[src/rtl/spi_regfile_pkg.sv]
// Shared types and command-byte layout for the SPI-sampled register file.
package spi_regfile_pkg;

    localparam int unsigned CMD_W        = 8;
    localparam int unsigned ADDR_W       = 7;
    localparam int unsigned CMD_RW_BIT   = 7;
    localparam int unsigned CMD_ADDR_MSB = 6;
    localparam int unsigned CMD_ADDR_LSB = 0;
    localparam int unsigned CNT_W        = 6;

    typedef enum logic [1:0] {
        ST_IDLE = 2'd0,
        ST_CMD  = 2'd1,
        ST_DATA = 2'd2
    } state_e;

endpackage

[src/rtl/sync_2ff.sv]
// Two-stage synchronizer bank with a per-bit reset (idle) level.
module sync_2ff #(
    parameter int unsigned       WIDTH   = 1,
    parameter logic [WIDTH-1:0]  RST_VAL = '0
) (
    input  logic             clk,
    input  logic             rst_n,
    input  logic [WIDTH-1:0] d,
    output logic [WIDTH-1:0] q
);

    logic [WIDTH-1:0] meta_q, meta_d;
    logic [WIDTH-1:0] sync_q, sync_d;

    always_comb begin
        meta_d = d;
        sync_d = meta_q;
    end

    always_ff @(posedge clk or negedge rst_n) begin
        if (!rst_n) begin
            meta_q <= RST_VAL;
            sync_q <= RST_VAL;
        end else begin
            meta_q <= meta_d;
            sync_q <= sync_d;
        end
    end

    assign q = sync_q;

endmodule

[src/rtl/spi_regfile_sampled.sv]
// SPI mode-0 slave register file; SPI pins are oversampled on clk, frames are
// {rw, addr[6:0]} followed by DATA_W-bit data words with auto-increment.
module spi_regfile_sampled
    import spi_regfile_pkg::*;
#(
    parameter int unsigned                NUM_REGS   = 4,
    parameter int unsigned                DATA_W     = 8,
    parameter logic [NUM_REGS*DATA_W-1:0] RESET_VALS = {8'h03, 8'h02, 8'h01, 8'h96}
) (
    input  logic                         clk,
    input  logic                         rst_n,
    input  logic                         sclk,
    input  logic                         mosi,
    input  logic                         cs_n,
    output logic                         miso,
    output logic                         miso_oe,
    output logic [NUM_REGS*DATA_W-1:0]   reg_q,
    output logic                         wr_strobe,
    output logic [ADDR_W-1:0]            wr_addr
);

    logic [2:0] sync_out;
    logic       cs_s, sclk_s, mosi_s;

    sync_2ff #(
        .WIDTH   (3),
        .RST_VAL (3'b100)
    ) u_sync (
        .clk   (clk),
        .rst_n (rst_n),
        .d     ({cs_n, sclk, mosi}),
        .q     (sync_out)
    );

    assign {cs_s, sclk_s, mosi_s} = sync_out;

    state_e                      state_q, state_d;
    logic                        sclk_prev_q, sclk_prev_d;
    logic                        cs_prev_q, cs_prev_d;
    logic [1:0]                  warm_q, warm_d;
    logic                        armed_q, armed_d;
    logic [CNT_W-1:0]            bit_cnt_q, bit_cnt_d;
    logic [DATA_W-2:0]           rx_sh_q, rx_sh_d;
    logic [DATA_W-1:0]           tx_sh_q, tx_sh_d;
    logic                        rw_q, rw_d;
    logic [ADDR_W-1:0]           addr_q, addr_d;
    logic [NUM_REGS*DATA_W-1:0]  regs_q, regs_d;
    logic                        wr_strobe_q, wr_strobe_d;
    logic [ADDR_W-1:0]           wr_addr_q, wr_addr_d;

    logic              sclk_rise, sclk_fall, cs_fall, cs_rise;
    logic [DATA_W-1:0] rx_word;
    logic [CMD_W-1:0]  cmd_byte;
    logic [ADDR_W-1:0] next_addr;

    function automatic logic [DATA_W-1:0] read_reg(
        input logic [NUM_REGS*DATA_W-1:0] img,
        input logic [ADDR_W-1:0]          a
    );
        logic [DATA_W-1:0] w;
        w = '0;
        for (int unsigned i = 0; i < NUM_REGS; i++) begin
            if (32'(a) == i) w = img[i*DATA_W +: DATA_W];
        end
        return w;
    endfunction

    // A falling cs_n is only trusted once a real high level has been seen
    // after reset, so a frame cut by reset cannot be resumed mid-way.
    always_comb begin
        sclk_prev_d = sclk_s;
        cs_prev_d   = cs_s;
        warm_d      = (warm_q == 2'd2) ? warm_q : warm_q + 2'd1;
        armed_d     = armed_q | ((warm_q == 2'd2) & cs_s);
        sclk_rise   = sclk_s & ~sclk_prev_q;
        sclk_fall   = ~sclk_s & sclk_prev_q;
        cs_fall     = ~cs_s & cs_prev_q & armed_q;
        cs_rise     = cs_s & ~cs_prev_q;
        rx_word     = {rx_sh_q, mosi_s};
        cmd_byte    = {rx_sh_q[CMD_W-2:0], mosi_s};
        next_addr   = ADDR_W'((32'(addr_q) + 32'd1) % NUM_REGS);
    end

    always_comb begin
        state_d     = state_q;
        bit_cnt_d   = bit_cnt_q;
        rx_sh_d     = rx_sh_q;
        tx_sh_d     = tx_sh_q;
        rw_d        = rw_q;
        addr_d      = addr_q;
        regs_d      = regs_q;
        wr_strobe_d = 1'b0;
        wr_addr_d   = wr_addr_q;

        case (state_q)
            ST_IDLE: begin
                if (cs_fall) begin
                    state_d   = ST_CMD;
                    bit_cnt_d = '0;
                    rx_sh_d   = '0;
                    tx_sh_d   = '0;
                end
            end
            ST_CMD: begin
                if (sclk_rise) begin
                    rx_sh_d = {rx_sh_q[DATA_W-3:0], mosi_s};
                    if (bit_cnt_q == CNT_W'(CMD_W - 1)) begin
                        state_d   = ST_DATA;
                        bit_cnt_d = '0;
                        rx_sh_d   = '0;
                        rw_d      = cmd_byte[CMD_RW_BIT];
                        addr_d    = cmd_byte[CMD_ADDR_MSB:CMD_ADDR_LSB];
                        tx_sh_d   = read_reg(regs_q, cmd_byte[CMD_ADDR_MSB:CMD_ADDR_LSB]);
                    end else begin
                        bit_cnt_d = bit_cnt_q + CNT_W'(1);
                    end
                end
            end
            ST_DATA: begin
                if (sclk_rise) begin
                    rx_sh_d = {rx_sh_q[DATA_W-3:0], mosi_s};
                    if (bit_cnt_q == CNT_W'(DATA_W - 1)) begin
                        bit_cnt_d = '0;
                        rx_sh_d   = '0;
                        if (rw_q && (32'(addr_q) < NUM_REGS)) begin
                            for (int unsigned i = 0; i < NUM_REGS; i++) begin
                                if (32'(addr_q) == i) regs_d[i*DATA_W +: DATA_W] = rx_word;
                            end
                            wr_strobe_d = 1'b1;
                            wr_addr_d   = addr_q;
                        end
                        addr_d  = next_addr;
                        tx_sh_d = read_reg(regs_q, next_addr);
                    end else begin
                        bit_cnt_d = bit_cnt_q + CNT_W'(1);
                    end
                end else if (sclk_fall && (bit_cnt_q != '0)) begin
                    // The MSB of a freshly loaded word must survive the
                    // falling edge that precedes its first rising edge.
                    tx_sh_d = {tx_sh_q[DATA_W-2:0], 1'b0};
                end
            end
            default: state_d = ST_IDLE;
        endcase

        if (cs_rise) begin
            state_d   = ST_IDLE;
            bit_cnt_d = '0;
            rx_sh_d   = '0;
            tx_sh_d   = '0;
        end
    end

    always_ff @(posedge clk or negedge rst_n) begin
        if (!rst_n) begin
            state_q     <= ST_IDLE;
            sclk_prev_q <= 1'b0;
            cs_prev_q   <= 1'b1;
            warm_q      <= '0;
            armed_q     <= 1'b0;
            bit_cnt_q   <= '0;
            rx_sh_q     <= '0;
            tx_sh_q     <= '0;
            rw_q        <= 1'b0;
            addr_q      <= '0;
            regs_q      <= RESET_VALS;
            wr_strobe_q <= 1'b0;
            wr_addr_q   <= '0;
        end else begin
            state_q     <= state_d;
            sclk_prev_q <= sclk_prev_d;
            cs_prev_q   <= cs_prev_d;
            warm_q      <= warm_d;
            armed_q     <= armed_d;
            bit_cnt_q   <= bit_cnt_d;
            rx_sh_q     <= rx_sh_d;
            tx_sh_q     <= tx_sh_d;
            rw_q        <= rw_d;
            addr_q      <= addr_d;
            regs_q      <= regs_d;
            wr_strobe_q <= wr_strobe_d;
            wr_addr_q   <= wr_addr_d;
        end
    end

    assign miso      = (state_q == ST_DATA) & tx_sh_q[DATA_W-1];
    assign miso_oe   = ~cs_s;
    assign reg_q     = regs_q;
    assign wr_strobe = wr_strobe_q;
    assign wr_addr   = wr_addr_q;

endmodule

[config.mk]
export PLATFORM = ihp-sg13g2
export DESIGN_NAME = spi_regfile_sampled
export DESIGN_NICKNAME = d
export VERILOG_FILES = /design/src/rtl/spi_regfile_pkg.sv /design/src/rtl/sync_2ff.sv /design/src/rtl/spi_regfile_sampled.sv
export SDC_FILE = /design/constraint.sdc
export NUM_CORES = 1
export LEC_CHECK = 0
export BUFFER_PORTS_ARGS = -buffer_cell sg13g2_buf_4
export CAP_MARGIN = 5
export CELL_PAD_IN_SITES_DETAIL_PLACEMENT = 1
export CELL_PAD_IN_SITES_GLOBAL_PLACEMENT = 1
export CORE_MARGIN = 17
export CORE_UTILIZATION = 48
export CTS_CLUSTER_SIZE = 8
export DETAILED_ROUTE_END_ITERATION = 10
export PLACE_DENSITY_LB_ADDON = 0.1
export SKIP_LAST_GASP = 1
export SLEW_MARGIN = 20
export SYNTH_ARGS = -nofsm -noshare
export SYNTH_HDL_FRONTEND = slang
export SYNTH_SLANG_ARGS = --single-unit
[constraint.sdc]
create_clock -name clk -period 1.9 [get_ports clk]
set_clock_uncertainty 0.2 [all_clocks]
set_input_delay 0.38 -clock clk [delete_from_list [all_inputs] [get_ports clk]]
set_output_delay 0.38 -clock clk [all_outputs]
set_load 0.01 [all_outputs]
# [After elaboration in Yosys (flattened, before gate mapping)]
# Cells that the tools add are included.
[totals] wordCells=119 inputBits=5 ff_bits=82 out_inout_bits=42
[classes] n_addsub=3 reduce_logical=21 muxes=40 n_bitwise=12 n_lt_le_gt_ge=1 n_eq_ne=24
[ops] operator="8-bit 2-to-1 mux" count=15
[ops] operator="7-bit 2-to-1 mux" count=8
[ops] operator="7-bit by 2-bit equality test with 1-bit output (second input constant)" count=4
[ops] operator="7-bit one-hot mux with 2 select lines" count=2
[ops] operator="5-bit AND reduction" count=5
[ops] operator="6-bit 2-to-1 mux" count=4
[ops] operator="8-bit one-hot mux with 3 select lines" count=1
[ops] operator="7-bit zero test" count=3
[ops] operator="7-bit by 1-bit equality test with 1-bit output (second input constant)" count=2
[ops] operator="6-bit one-hot mux with 2 select lines" count=1
[ops] operator="2-bit inequality test (second input constant)" count=5
[ops] operator="3-bit inequality test (second input constant)" count=3
[ops] operator="2-bit equality test (second input constant)" count=4
[ops] operator="2-bit 2-to-1 mux" count=4
[ops] operator="4-bit inequality test (second input constant)" count=2
[ops] operator="4-bit AND reduction" count=2
[ops] operator="1-bit bitwise AND" count=7
[ops] operator="7-bit by 3-bit less-than comparator with 1-bit output (second input constant)" count=1
[ops] operator="6-bit by 1-bit adder with 6-bit output (second input constant)" count=1
[ops] operator="6-bit by 3-bit equality test with 1-bit output (second input constant)" count=1
[ops] operator="2-bit one-hot mux with 3 select lines" count=1
[ops] operator="3-bit AND reduction" count=2
[ops] operator="6-bit AND reduction" count=1
[ops] operator="6-bit nonzero test" count=1
[ops] operator="12 further kinds" count=21

# [Logic depth before layout (Yosys ltp)]
[depth] ltp_word=10 mapped_depth=7 mapped_depth_nobuf=5

# [Hierarchy]
# Synthesis repeated with hierarchy kept, for this count alone.
[unflattened] cells_unflattened=354 area_unflattened_um2=7281.0
[modules_own_cells] mod="spi_regfile_sampled" seq_area_each_um2=3723.1 cells_per_inst=346 area_each_um2=6972.5 n_inst=1
[modules_own_cells] mod="sync_2ff" seq_area_each_um2=293.9 cells_per_inst=8 area_each_um2=308.4 n_inst=1

# [Least setup slack after synthesis]
# OpenSTA, ideal clock, no wires.
[synth_path] path_kind="register to register" startpoint="reg bit_cnt_q[0]" endpoint="reg regs_q[9] (netlist: reg_q[9])" path_slack_ns=0.241 setup_ns=0.123 path_stages_with_launch=7 arrival_ns=1.336 path_buffers=2 cell_sequence="dfrbpq_1 and3_1 buf_2 nand3_1 buf_2 nor4_2 mux2_1"
[synth_via] elab_chain_cells=2
[synth_rtl] item="start: declaration" line_no="spi_regfile_sampled.sv:42" rtl="logic [CNT_W-1:0] bit_cnt_q, bit_cnt_d;"
[synth_rtl] item="start signal: assignment" line_no="spi_regfile_sampled.sv:175" rtl="bit_cnt_q <= bit_cnt_d;"
[synth_rtl] item="6-bit by 3-bit equality test with 1-bit output" line_no="spi_regfile_sampled.sv:122" rtl="if (bit_cnt_q == CNT_W'(DATA_W - 1)) begin"
[synth_rtl] item="5-bit AND reduction (no source line)"
[synth_rtl] item="end signal: assignment" line_no="spi_regfile_sampled.sv:180" rtl="regs_q <= regs_d;"
[synth_rtl] item="end: declaration" line_no="spi_regfile_sampled.sv:47" rtl="logic [NUM_REGS*DATA_W-1:0] regs_q, regs_d;"
# Every way passes these cells.
# A chain may end at the register's enable or synchronous reset.

# [Worst setup path after layout]
[layout_path] startpoint="reg u_sync.sync_q[1] (netlist: u_sync.q[1])" endpoint="reg addr_q[4]"
[layout_via] elab_chain_cells=3
[layout_rtl] item="start: declaration" line_no="sync_2ff.sv:13" rtl="logic [WIDTH-1:0] sync_q, sync_d;"
[layout_rtl] item="start signal: assignment" line_no="sync_2ff.sv:26" rtl="sync_q <= sync_d;"
[layout_rtl] item="1-bit bitwise AND *" line_no="spi_regfile_sampled.sv:75" rtl="sclk_rise = sclk_s & ~sclk_prev_q;"
[layout_rtl] item="2-bit inequality test (no source line)"
[layout_rtl] item="5-bit AND reduction (no source line) *"
[layout_rtl] item="end signal: assignment" line_no="spi_regfile_sampled.sv:179" rtl="addr_q <= addr_d;"
[layout_rtl] item="end: declaration" line_no="spi_regfile_sampled.sv:46" rtl="logic [ADDR_W-1:0] addr_q, addr_d;"
# Mark *: on every way between the ends. The rest lies on a longest branch, timed or not.

==> flow_summary.toml <==
[logic_synthesis]
synth_seq_area_share = 0.561
synth_top_area_frac = 0.561
synthCells = 347
synth_fp_nets = 352
yosys.area.top_type = "dfrbpq_1"
syn_area_um2 = 7160
syn_area_per_cell_um2 = 20.6
ys_top_cells_by_count = "82 x dfrbpq_1, 42 x nand2_1, 38 x o21ai_1"
yosysMostFrequentCell = "dfrbpq_1"
synth_warnings = 1
ys_ff_latch = 82
synth_area_leaders = "dfrbpq_1 56%, mux2_1 9.4%, mux4_1 8.5%, o21ai_1 4.8%, nand2_1 4.3%"
synth_cell_types = 29
ys_dominant_reg_cell = "dfrbpq_1"

[final_layout]
multi_input_area_um2 = 2890
fill_cells = 836
regArea_um2 = 4020
layout.nets = 448
area_growth_pct = 19.6
drive_gt1_frac = 0.165
diodes = 0

[grt]
antenna_found_initial = 0
grt.overflow.total = 0
grt_use_total = 0.0828
grt_pass1_vias = 3234
grt_max_degree = 17
grt_pass1_wl_um = 22500

[placement]
hpwlAfterDp_um = 10800
post-place-ws_ps = 190
gp_congestion = 0.516
portBuffers = 46

[sta]
setup_ws_ps = 115
hold_viol_final = 0
layout_min_cycle_time_ps = 1780
setup_viol = 0
worst-slew-pin-transition_ps = 393
drv_fanout = 1
relSlewSlack = 0.843
slew_viol_final = 0
post-route-period-util = 0.939
rsz0062_at_grt = "false"
fmax_mhz = 560
setup_tns_ps = 0

[cts]
clock_path_buffers = 2
cts_resized = 0
h-tree-depth = 4
cts_tree = "built"
clk_latency_ps = 340
clk_pin_slew_worst_paths_ps = 30
cts_root_buf = "buf_4"
cts_made_buffers = 17
clkSinkCount = 82

[routing]
route.vias.total = 2988
wl_per_cell_um = 31.8
routed_wl_um = 14500
detail_route.vias_per_cell = 6.57
drc = 0
ant_nets = 0
drt-initial-drc-count = 155
first_pass_iters = 4

[power]
swShare = 0.172
combPwrFrac = 0.076
power_density_nw_per_um2 = 449
leakage_nw = 373
power_frac_seq = 0.631
switchingPower_w = 0.000659
vdd_ir_drop_max_mv = 7.30
p_int_w = 0.00318
pwr-share-clk = 0.293

[min_path]
hp-class = "reg -> reg"

[worst_setup_path]
cp_cell_sequence = "nor2b_1 -> nand3_1 -> buf_1 -> buf_1 -> nor2_1 -> a22oi_1 -> o21ai_1"
arrival_ps = 1780
worstSetupPathType = "reg -> reg"
critPathSlowestCell = "nand3_1"
path_common_cell = "buf_1"
ff2ff_setup_slack_ps = 120
critPathMaxStageDelay_ps = 300
startpoint_type = "flip-flop"
cp_max_fo = 7
cp.required_ps = 1890
cp-end-kind = "flip-flop"

[die]
die_x_um = 156
start_util = 0.503
core_um2 = 14200
die-area_um2 = 24400
num_tap_cells = 0
rows = 31
fp.dieH_um = 156
design.portCount = 47

[run_status]
violations = "fanout limit"
status = "finished, violations left"

[run]
maxCapViolCount = 0
==> repair_timing <==
action | 4_1_cts | 5_1_grt
endpoints found under the hold margin | 5 | 0
hold buffers | 5 | 0
setup buffers | 0 | 0
endpoints found under the setup margin | 0 | 1
==> sequential cells by signal, indices dropped and copies added (netlist names), 2 cells and up <==
signal         count
state_q            2
u_sync.meta_q      3
u_sync.q           3
wr_addr            7
tx_sh_q            8
addr_q             7
reg_q             32
bit_cnt_q          6
rx_sh_q            7
warm_q             2
==> stage by stage <==
step / util / cells / area [um2] / hold slack [ps] / total power [W]
4_1_cts: 0.602 / 455 / 8560 / 16.5 / 0.00386
2_1_floorplan: - / 347 / 7160 / -16.4 / 0.00263
6_report: 0.602 / 455 / 8560 / 12.2 / 0.00384
3_5_place_dp: 0.563 / 419 / 8010 / -14.7 / 0.00273
5_1_grt: 0.602 / 455 / 8560 / 19.8 / 0.00395
3_3_place_gp: 0.563 / 419 / 8010 / -15.7 / 0.00272
==> logic make-up after synthesis <==
family          count (synthesis)  synth area share
compound gates                 64            0.0848
xor+xnor                        2           0.00405
buf+inv                        37            0.0355
flops                          82             0.561
mux                            53             0.179
simple gates                  109             0.136
==> metal layers <==
| metal | track usage | wire [um] | up-vias |
|---|---|---|---|
| Metal5 | 0 | 0 | - |
| Metal4 | 0 | 157 | 0 |
| Metal3 | 0.135 | 6590 | 28 |
| Metal2 | 0.203 | 7730 | 1441 |
| Metal1 | - | - | 1519 |
==> critical path: cells and delay by family (launching register included) <==
family	cells	cell delay [ps]
AND/OR/NAND/NOR	3	690
AO/OA/AOI/OAI	2	240
buffers and inverters	2	320
flip-flops	1	200
==> final cells by class <==
cell class,count,area share
clock buffer,17,0.0458
clock inverter,14,0.00890
inverter,20,0.0127
multi-input combinational,228,0.338
sequential,82,0.469
timing repair buffer,94,0.126
==> power groups by stage <==
stage          logic [W]  clock network (W)  registers [W]
2_1_floorplan   0.000199                  0        0.00243
3_3_place_gp    0.000277                  0        0.00245
3_5_place_dp    0.000284                  0        0.00245
4_1_cts         0.000293            0.00114        0.00242
5_1_grt         0.000318            0.00121        0.00243
6_report        0.000293            0.00113        0.00242
==> final timing paths <==
kind / end / from / cells after the start
worst max-delay path: addr_q[4] / u_sync.q[1] / 7
min in group asynchronous: wr_addr[0] / rst_n / 1
worst min register to register: u_sync.q[1] / u_sync.meta_q[1] / 0
max in group asynchronous: sclk_prev_q / rst_n / 3
worst min-delay path: u_sync.q[1] / u_sync.meta_q[1] / 0
worst max register to register: addr_q[4] / u_sync.q[1] / 7
==> cells in the final DEF (no fill, tap or decap), types with 5 or more instances in the layout <==
cell	instances
nor2b_1	9
buf_4	48
dfrbpq_1	82
a21oi_1	16
mux2_1	37
mux4_1	16
and2_1	9
inv_1	34
nand2b_1	7
o21ai_1	38
buf_8	16
nor2_1	15
buf_2	5
nand2_1	42
dlygate4sd3_1	5
nand3_1	8
buf_1	37
a22oi_1	7
(Power assumes the default switching activity.)
